$ cat src/rtl/vga_pkg.sv
// Shared VGA geometry constants, RGB332 pixel type and sprite palette.
package vga_pkg;
  localparam int H_ACTIVE = 640;
  localparam int H_TOTAL  = 800;
  localparam int V_ACTIVE = 480;
  localparam int V_TOTAL  = 525;

  typedef struct packed {
    logic [2:0] r;
    logic [2:0] g;
    logic [1:0] b;
  } rgb332_t;

  localparam rgb332_t PALETTE [0:7] = '{
    8'hE0, 8'h1C, 8'h03, 8'hFC, 8'h1F, 8'hE3, 8'hFF, 8'h92
  };
endpackage

$ cat src/rtl/bounce_axis.sv
// One motion axis: position walks by STEP per enabled frame and reflects at 0 / LIMIT.
module bounce_axis #(
  parameter int LIMIT = 608,
  parameter int STEP  = 2
) (
  input  logic       clk,
  input  logic       rst,
  input  logic       step_en,
  output logic [9:0] pos,
  output logic       bounce
);
  logic        dir;            // 0 = increasing, 1 = decreasing
  logic        hit;
  logic [10:0] pos_w;
  logic [10:0] lim_w;
  logic [10:0] step_w;

  assign pos_w  = {1'b0, pos};
  assign lim_w  = 11'(LIMIT);
  assign step_w = 11'(STEP);

  // Would the next step reach or cross the wall in the current direction
  always_comb begin
    hit = 1'b0;
    if (dir) hit = (pos_w <= step_w);
    else     hit = (pos_w + step_w >= lim_w);
  end

  assign bounce = step_en & hit;

  // Advance or reflect once per frame update; LIMIT==0 just toggles dir at 0
  always_ff @(posedge clk) begin
    if (!rst) begin
      pos <= '0;
      dir <= 1'b0;
    end else if (step_en) begin
      if (hit) begin
        pos <= dir ? 10'd0 : lim_w[9:0];
        dir <= ~dir;
      end else begin
        pos <= dir ? (pos - step_w[9:0]) : (pos + step_w[9:0]);
      end
    end
  end
endmodule

$ cat src/rtl/vga_bounce_sprite.sv
// Bouncing solid sprite pixel source; registered RGB332 out with one-pixel lookahead.
module vga_bounce_sprite
  import vga_pkg::*;
#(
  parameter int          SPRITE_W = 32,
  parameter int          SPRITE_H = 32,
  parameter int          STEP     = 2,
  parameter logic [7:0]  BG_COLOR = 8'h00
) (
  input  logic       vgaclk,
  input  logic       rst,
  input  logic [9:0] hc_in,
  input  logic [9:0] vc_in,
  input  logic       enable,
  output logic [2:0] out_red,
  output logic [2:0] out_green,
  output logic [1:0] out_blue,
  output logic       frame_tick,
  output logic [7:0] bounce_count
);
  localparam int MIN_WH = (SPRITE_W < SPRITE_H) ? SPRITE_W : SPRITE_H;

  if (SPRITE_W > H_ACTIVE || SPRITE_H > V_ACTIVE || STEP == 0 || STEP > MIN_WH) begin : g_bad_param
    $error("vga_bounce_sprite: illegal SPRITE_W/SPRITE_H/STEP combination");
  end

  logic [9:0]  hn, vn;
  logic        cnt_ok, active, in_sprite, frame_evt, step_en;
  logic        bounce_x, bounce_y;
  logic [9:0]  x, y;
  logic [2:0]  pal_idx;
  rgb332_t     pix_q;

  // Successor pixel, so the registered colour lands on the pixel being shown
  always_comb begin
    hn = hc_in + 10'd1;
    vn = vc_in;
    if (hc_in == 10'(H_TOTAL - 1)) begin
      hn = '0;
      vn = (vc_in == 10'(V_TOTAL - 1)) ? 10'd0 : vc_in + 10'd1;
    end
  end

  // Out-of-range counters must never render, even if the successor wraps into range
  assign cnt_ok    = (hc_in < 10'(H_TOTAL)) && (vc_in < 10'(V_TOTAL));
  assign active    = cnt_ok && (hn < 10'(H_ACTIVE)) && (vn < 10'(V_ACTIVE));
  assign in_sprite = ({1'b0, hn} >= {1'b0, x}) && ({1'b0, hn} < {1'b0, x} + 11'(SPRITE_W)) &&
                     ({1'b0, vn} >= {1'b0, y}) && ({1'b0, vn} < {1'b0, y} + 11'(SPRITE_H));

  // Last pixel of last active line: motion is applied entirely inside blanking
  assign frame_evt = (hc_in == 10'(H_TOTAL - 1)) && (vc_in == 10'(V_ACTIVE - 1));
  assign step_en   = frame_evt & enable;

  bounce_axis #(.LIMIT(H_ACTIVE - SPRITE_W), .STEP(STEP)) u_x (
    .clk(vgaclk), .rst(rst), .step_en(step_en), .pos(x), .bounce(bounce_x)
  );

  bounce_axis #(.LIMIT(V_ACTIVE - SPRITE_H), .STEP(STEP)) u_y (
    .clk(vgaclk), .rst(rst), .step_en(step_en), .pos(y), .bounce(bounce_y)
  );

  // Frame pulse plus one palette step / bounce count per frame, even on a corner hit
  always_ff @(posedge vgaclk) begin
    if (!rst) begin
      frame_tick   <= 1'b0;
      pal_idx      <= '0;
      bounce_count <= '0;
    end else begin
      frame_tick <= frame_evt;
      if (bounce_x | bounce_y) begin
        pal_idx      <= pal_idx + 3'd1;
        bounce_count <= bounce_count + 8'd1;
      end
    end
  end

  // Pixel output register: sprite colour, background, or black in blanking
  always_ff @(posedge vgaclk) begin
    if (!rst)                       pix_q <= '0;
    else if (active && in_sprite)   pix_q <= PALETTE[pal_idx];
    else if (active)                pix_q <= BG_COLOR;
    else                            pix_q <= '0;
  end

  assign out_red   = pix_q.r;
  assign out_green = pix_q.g;
  assign out_blue  = pix_q.b;
endmodule

$ cat config.mk
export PLATFORM = ihp-sg13g2
export DESIGN_NAME = vga_bounce_sprite
export DESIGN_NICKNAME = d
export VERILOG_FILES = /design/src/rtl/vga_pkg.sv /design/src/rtl/bounce_axis.sv /design/src/rtl/vga_bounce_sprite.sv
export SDC_FILE = /design/constraint.sdc
export NUM_CORES = 1
export LEC_CHECK = 0
export ABC_AREA = 1
export BUFFER_PORTS_ARGS = -buffer_cell sg13g2_buf_1
export CAP_MARGIN = 40
export CELL_PAD_IN_SITES_DETAIL_PLACEMENT = 1
export CELL_PAD_IN_SITES_GLOBAL_PLACEMENT = 2
export CORE_UTILIZATION = 36
export DETAILED_ROUTE_END_ITERATION = 6
export GPL_TIMING_DRIVEN = 0
export PLACE_DENSITY_LB_ADDON = 0.1
export REMOVE_ABC_BUFFERS = 1
export SLEW_MARGIN = 10
export SYNTH_ARGS = -nofsm -noshare
export SYNTH_HDL_FRONTEND = slang
export SYNTH_SLANG_ARGS = --single-unit
$ cat constraint.sdc
create_clock -name vgaclk -period 1.97 [get_ports vgaclk]
set_input_delay 0.197 -clock vgaclk [delete_from_list [all_inputs] [get_ports vgaclk]]
set_output_delay 0.197 -clock vgaclk [all_outputs]
set_load 0.02 [all_outputs]
## Word-level counts from Yosys, hierarchy flattened

Memories as Yosys holds them, arrays and structs flattened. A register that Yosys moved wholly into a read port is not among the register bits.
Cells that the tools add are included.

| storage, ports and cells | value |
|---|---|
| output and inout port bits | 17 |
| memories kept | 1 |
| flip-flop bits (word level) | 34 |
| ROM bits | 64 |
| logic and storage cells | 65 |

Memory list:

| name | words | bits a word | read ports | clocked after Yosys merged registers in | write ports | line | text |
|---|---|---|---|---|---|---|---|
| (no name shown) | 8 | 8 | 1 | 1 | 0 | vga_bounce_sprite.sv:80 | `else if (active && in_sprite) pix_q <= PALETTE[pal_idx];` |

| operators by class | value |
|---|---|
| equal/unequal tests | 3 |
| mux-type cells | 11 |
| bitwise logic cells | 7 |
| order comparisons | 12 |
| reduce and logical (&&, ||, !) cells | 12 |
| add/subtract/negate cells | 12 |

Operators by type and width:

| kind | number |
|---|---|
| 10-bit 2-to-1 mux | 8 |
| 10-bit less-than comparator, second input constant | 3 |
| 10-bit by 2-bit adder with 11-bit output, second input constant | 2 |
| 10-bit by 6-bit adder with 11-bit output, second input constant | 2 |
| 10-bit by 11-bit less-than comparator with 1-bit output | 2 |
| 10-bit by 1-bit adder with 10-bit output, second input constant | 2 |
| 10-bit by 2-bit adder with 10-bit output, second input constant | 2 |
| 10-bit == test, second input constant | 2 |
| 10-bit >= comparator | 2 |
| 10-bit by 2-bit <= comparator with 1-bit output, second input constant | 2 |
| 10-bit by 2-bit subtractor with 10-bit output, second input constant | 2 |
| 11-bit by 10-bit >= comparator with 1-bit output, second input constant | 1 |
| 11-bit by 9-bit >= comparator with 1-bit output, second input constant | 1 |
| 10-bit by 9-bit == test with 1-bit output, second input constant | 1 |
| 10-bit by 9-bit less-than comparator with 1-bit output, second input constant | 1 |
| 9-bit 2-to-1 mux | 1 |
| 8-bit by 1-bit adder with 8-bit output, second input constant | 1 |
| 1-bit logical AND | 8 |
| 2-bit AND reduction | 3 |
| 3-bit NOT with 4-bit output | 1 |
| 3-bit by 1-bit adder with 3-bit output, second input constant | 1 |
| 1-bit bitwise AND | 3 |
| 1-bit 2-to-1 mux | 2 |
| 1-bit NOT | 2 |
| 2 further kinds | 2 |

## Depth between registers and ports, before layout

| logic depth | value |
|---|---|
| depth after elaboration | 9 |
| gate-level depth with buffers | 20 |
| depth with buffers taken out | 19 |

## Modules after synthesis

A second synthesis with hierarchy kept.

| second synthesis, totals | value |
|---|---|
| cell total of the unflattened synthesis | 524 |
| area, all modules | 6034.4 um2 |

Modules (own cells, without submodules):

| module | area an instance (um2) | times used | sequential area each (um2) | cells an instance |
|---|---|---|---|---|
| vga_bounce_sprite | 3243.9 | 1 | 881.8 | 304 |
| bounce_axis (u_y) | 1457.0 | 1 | 489.9 | 114 |
| bounce_axis (u_x) | 1333.5 | 1 | 489.9 | 106 |

## Least setup slack after synthesis

No wires, ideal clock.

| path | value |
|---|---|
| path kind | input port to flip-flop |
| start | input port hc_in[1] |
| end | register bounce_count[4] |
| path buffers | 2 |
| arrival | 1.529 ns |
| data required time | 1.851 ns |
| slack | 0.322 ns |
| setup time | 0.119 ns |
| stages on the path | 16 |
| path through | nand2_2 -> nor2b_2 -> nand3_1 -> buf_2 -> nor3_2 -> nand2_2 -> nor3_2 -> nand3_1 -> nor2b_2 -> buf_4 -> o21ai_1 -> nand2_2 -> nand2_2 -> nor4_2 -> nand2_1 -> nor2b_1 |

| between the ends | value |
|---|---|
| longest elaborated chain between the ends | 5 |

RTL lines:

| item | line | text |
|---|---|---|
| from (decl) | vga_bounce_sprite.sv:12 | `input logic [9:0] hc_in,` |
| 10-bit == test (*) | vga_bounce_sprite.sv:51 | `assign frame_evt = (hc_in == 10'(H_TOTAL - 1)) && (vc_in == 10'(V_ACTIVE - 1));` |
| 1-bit logical AND (*) | vga_bounce_sprite.sv:51 |  |
| 1-bit bitwise AND (*) | vga_bounce_sprite.sv:52 | `assign step_en = frame_evt & enable;` |
| 1-bit bitwise AND | bounce_axis.sv:29 | `assign bounce = step_en & hit;` |
| 1-bit OR (*) | vga_bounce_sprite.sv:70 | `if (bounce_x \| bounce_y) begin` |
| to (signal assigned) | vga_bounce_sprite.sv:72 | `bounce_count <= bounce_count + 8'd1;` |
| to (decl) | vga_bounce_sprite.sv:19 | `output logic [7:0] bounce_count` |

Every way passes the cells marked *; elsewhere a longest branch is shown, timed or not.
A chain may end at the register's enable or synchronous reset.

## Final worst setup path

| path | value |
|---|---|
| start | input port hc_in[0] |
| end | register bounce_count[1] |

The elaborated chain is that of the path after synthesis.

==> metrics.md <==
| Metric | Value |
|---|---|
| CP most frequent cell | `nand2_2` |
| Critical Path Sink Type | `flop` |
| Clock skew | `14.7 ps` |
| Setup WS post-layout | `141 ps` |
| Dpl cell area | `6360 um2` |
| Pwr Density | `210 nW/um2` |
| Total die area | `26600 um2` |
| CTS Buf Count | `9` |
| Xor and xnor fraction of the mapped netlist area | `0.0517` |
| Global placement routability congestion | `0.469` |
| Drt first pass iters | `4` |
| VDD IR max | `2960 uV` |
| Main combinational cell family by area after synthesis | `simple AND/OR/NAND/NOR gates` |
| Metal2 wire length | `7580 um` |
| Relative slew slack | `0.910` |
| Dominant cells by area after synthesis | `dfrbpq_1 32%, nand2_1 13%, a21oi_1 7.5%` |
| Die Width | `163 um` |
| Residual DRC | `0` |
| DR iter-0 viols | `136` |
| Post-CTS Hold Buffers | `0` |
| Post-synthesis simple-gate area fraction | `0.364` |
| CP startpoint kind | `input port` |
| Clock Power Share | `0.241` |
| Int Pwr | `1.24 mW` |
| Netlist cell types | `32` |
| GRT overflow | `0` |
| Routed Antenna Nets | `0` |
| Critical Path RT | `2060 ps` |
| Fin crit period | `1830 ps` |
| Post-route cell area | `7100 um2` |
| Largest net degree at the start of global routing | `9` |
| Slew @ Worst Pin | `225 ps` |
| Via count | `3455` |
| Leading area contributor after synthesis | `dfrbpq_1` |
| Share of layout cells above drive strength 1 | `0.115` |
| Antenna violations before repair | `0` |
| Num Clock Sinks | `38` |
| Taps Inserted | `0` |
| Final number of hold-violating endpoints | `0` |
| Max-cap violations | `0` |
| Worst-path clk slew | `40 ps` |
| CTS Root Cell | `buf_4` |
| Worst-path cell chain | `buf_2 -> nand2_2 -> nor2b_2 -> nand3_1 -> buf_4 -> nor3_2 -> nand2_2 -> nor3_2 -> nand3_1 -> buf_4 -> nor2b_2 -> buf_8 -> buf_16 -> o21ai_1 -> nand2_2 -> buf_8 -> nand2_2 -> buf_8 -> buf_1 -> inv_1 -> nor2_1 -> nor3_1` |
| Vias in the first global route | `3567` |
| CTS tree | `built` |
| Synthesized instance count | `513` |
| CORE AREA | `15900 um2` |
| Placed wire-length estimate | `10400 um` |
| Register area share after synthesis | `0.316` |
| Yosys warning total | `1` |
| Post-synthesis compound-gate area fraction | `0.161` |
| H-tree levels | `3` |
| Peak Freq | `0.547 GHz` |
| Seq cells post-synth | `38` |
| Input/output buffers | `39` |
| Worst Path Buf+Inv | `9` |
| Starting Density | `0.370` |
| Post-layout nets | `667` |
| Later-pin clock latency in the skew report | `230 ps` |
| Hold slack final | `148 ps` |
| Post-DR vias/cell | `5.36` |
| WL Metal3 | `5490 um` |
| Mux share of post-synthesis cell area | `0` |
| Max incr delay on CP | `110 ps` |
| WL/cell | `20.7 um` |
| Worst Path Arrival | `1920 ps` |
| Metal4 routed WL | `241 um` |
| Crit Path Max Fanout | `8` |
| # rows | `33` |
| Slowest-stage cell, CP | `nor3_2` |
| Final setup vio count | `0` |
| Final worst path period share | `0.929` |
| Area growth, synth to finish | `20.5%` |
| Sequential power share | `0.697` |
| Status | `finished clean` |
| Total track usage | `0.0695` |
| Logic pwr share | `0.062` |
| Delay-heaviest family, CP | `simple AND/OR/NAND/NOR gates` |
| Max-fanout violation count | `0` |
| Share of the synthesized area in the top cell type | `0.316` |
| Die height | `163 um` |
| Post-Syn Area | `5890 um2` |
| Placement Setup Slack | `-873 ps` |
| Hold crit path type | `input port to flop` |
| CP Class | `input port to flop` |
| Boundary Pins | `40` |
| Top Layer Used | `Metal4` |
| Routed WL | `13300 um` |
| Deepest clock path buffer count | `2` |
| Synthesized area per cell | `11.5 um2` |
| Switching fraction of total power | `0.167` |
| Slew Limit Fails | `0` |
| Leak | `505 nW` |
| Number of inserted diodes | `0` |
| Sw power | `0.249 mW` |
| First-pass GRT wire length | `21600 um` |
[logic make-up after synthesis]
kind of cell,Yosys count
flip-flops,38
buffers and inverters,98
AO/OA/AOI/OAI,100
AND/OR/NAND/NOR,255
XOR/XNOR,21
other,1
[registers in the layout, summed over array words and instances (netlist names)]
register      cells
bounce_count      8
frame_tick        1
out_blue          2
out_green         2
out_red           2
pal_idx           3
u_x.dir           1
u_x.pos           9
u_y.dir           1
u_y.pos           9
[area by class of cell]
class                   count  area (um2)
fillers                  1257        8830
multi-input cells         376        3480
flip-flops and latches     38        1880
repair buffers            101         880
inverters                  80         443
tie cells                  38         276
clock buffers               9         131
clock inverters             2        10.9
[worst register-to-register path, stage delays in order, from the launching register on]
cell	delay (ps)
dfrbpq_2	210
nand2_2	70
nor2_1	60
inv_1	50
nor2_2	100
inv_2	70
nor2_1	100
nand2b_2	130
nor3_2	40
a21oi_1	90
inv_2	60
o21ai_1	160
nand2_2	100
buf_8	90
nand2_2	50
buf_8	90
buf_1	60
inv_1	40
nor2_1	70
nor3_1	40
[per-stage QoR]
step                      total power, mW  cells  TNS (ps)   util
after CTS                            1.50    615         0  0.422
after floorplan                      1.11    532         0      -
after global placement               1.14    571    -15530  0.393
after global routing                 1.55    644     -47.6  0.446
after detailed placement             1.14    585    -14500  0.399
final                                1.49    644         0  0.446
[per-layer routing]
layer / track usage / up-vias
Metal1: - / 1911
Metal4: 0 / 0
Metal3: 0.103 / 41
Metal2: 0.184 / 1503
Metal5: 0 / -
[Yosys cell counts]
cell type  instances
a21oi_2            1
nor3_1            28
nor2_1            53
buf_1              9
and3_1             5
nand4_1            2
nand2_2            6
nor4_1             2
o21ai_1           35
nor2b_1            3
inv_2              1
or2_1              1
xnor2_1           18
a22oi_1           12
a21oi_1           49
nor3_2             6
xor2_1             3
buf_2              1
and2_1             1
a221oi_1           1
buf_4              8
nor4_2             1
nand2b_1          10
a21o_1             2
inv_1             79
nor2_2             5
dfrbpq_1          38
nand3_1           25
nor2b_2            2
nand3b_1           2
tiehi              1
nand2_1          103
[power groups by stage]
stage / combinational (mW) / clock (mW) / sequential [mW]
after floorplan: 0.0540 / 0 / 1.05
after detailed placement: 0.0870 / 0 / 1.05
final: 0.0928 / 0.359 / 1.04
after CTS: 0.0885 / 0.373 / 1.04
after global placement: 0.0830 / 0 / 1.05
after global routing: 0.108 / 0.408 / 1.04
[what timing repair did]
item	in CTS	in global routing
pin swaps	7	15
setup buffers	21	33
endpoints found under the setup margin	25	25
resized for setup	10	37
[path summary, 6_finish.rpt]
kind	from	cells past startpoint	endpoint	slack, ps
worst max-delay path	hc_in[0]	22	bounce_count[1]$_SDFFE_PN0P_	140
worst min-delay path	rst	3	pal_idx[1]$_SDFFE_PN0P_	150
worst max register to register	u_y.pos[2]$_SDFFE_PN0P_	19	bounce_count[1]$_SDFFE_PN0P_	160
worst min register to register	u_y.pos[9]$_SDFFE_PN0P_	1	u_y.pos[9]$_SDFFE_PN0P_	320
[layout by cell type, fill, tap and decap left out, types with 4 or more instances in the layout]
cell / Yosys / layout
and3_1: 5 / 5
dfrbpq_2: 0 / 11
o21ai_1: 35 / 35
nor2_2: 5 / 8
dfrbpq_1: 38 / 27
nor3_2: 6 / 10
nand2_2: 6 / 13
buf_8: 0 / 5
buf_1: 9 / 89
nor3_1: 28 / 24
xnor2_1: 18 / 18
buf_4: 8 / 12
inv_2: 1 / 4
tiehi: 1 / 38
inv_1: 79 / 78
nor2_1: 53 / 50
nand2_1: 103 / 96
nand3_1: 25 / 25
a22oi_1: 12 / 12
a21oi_1: 49 / 47
nand2b_1: 10 / 9
No activity file was read; power rests on OpenSTA's default activity.
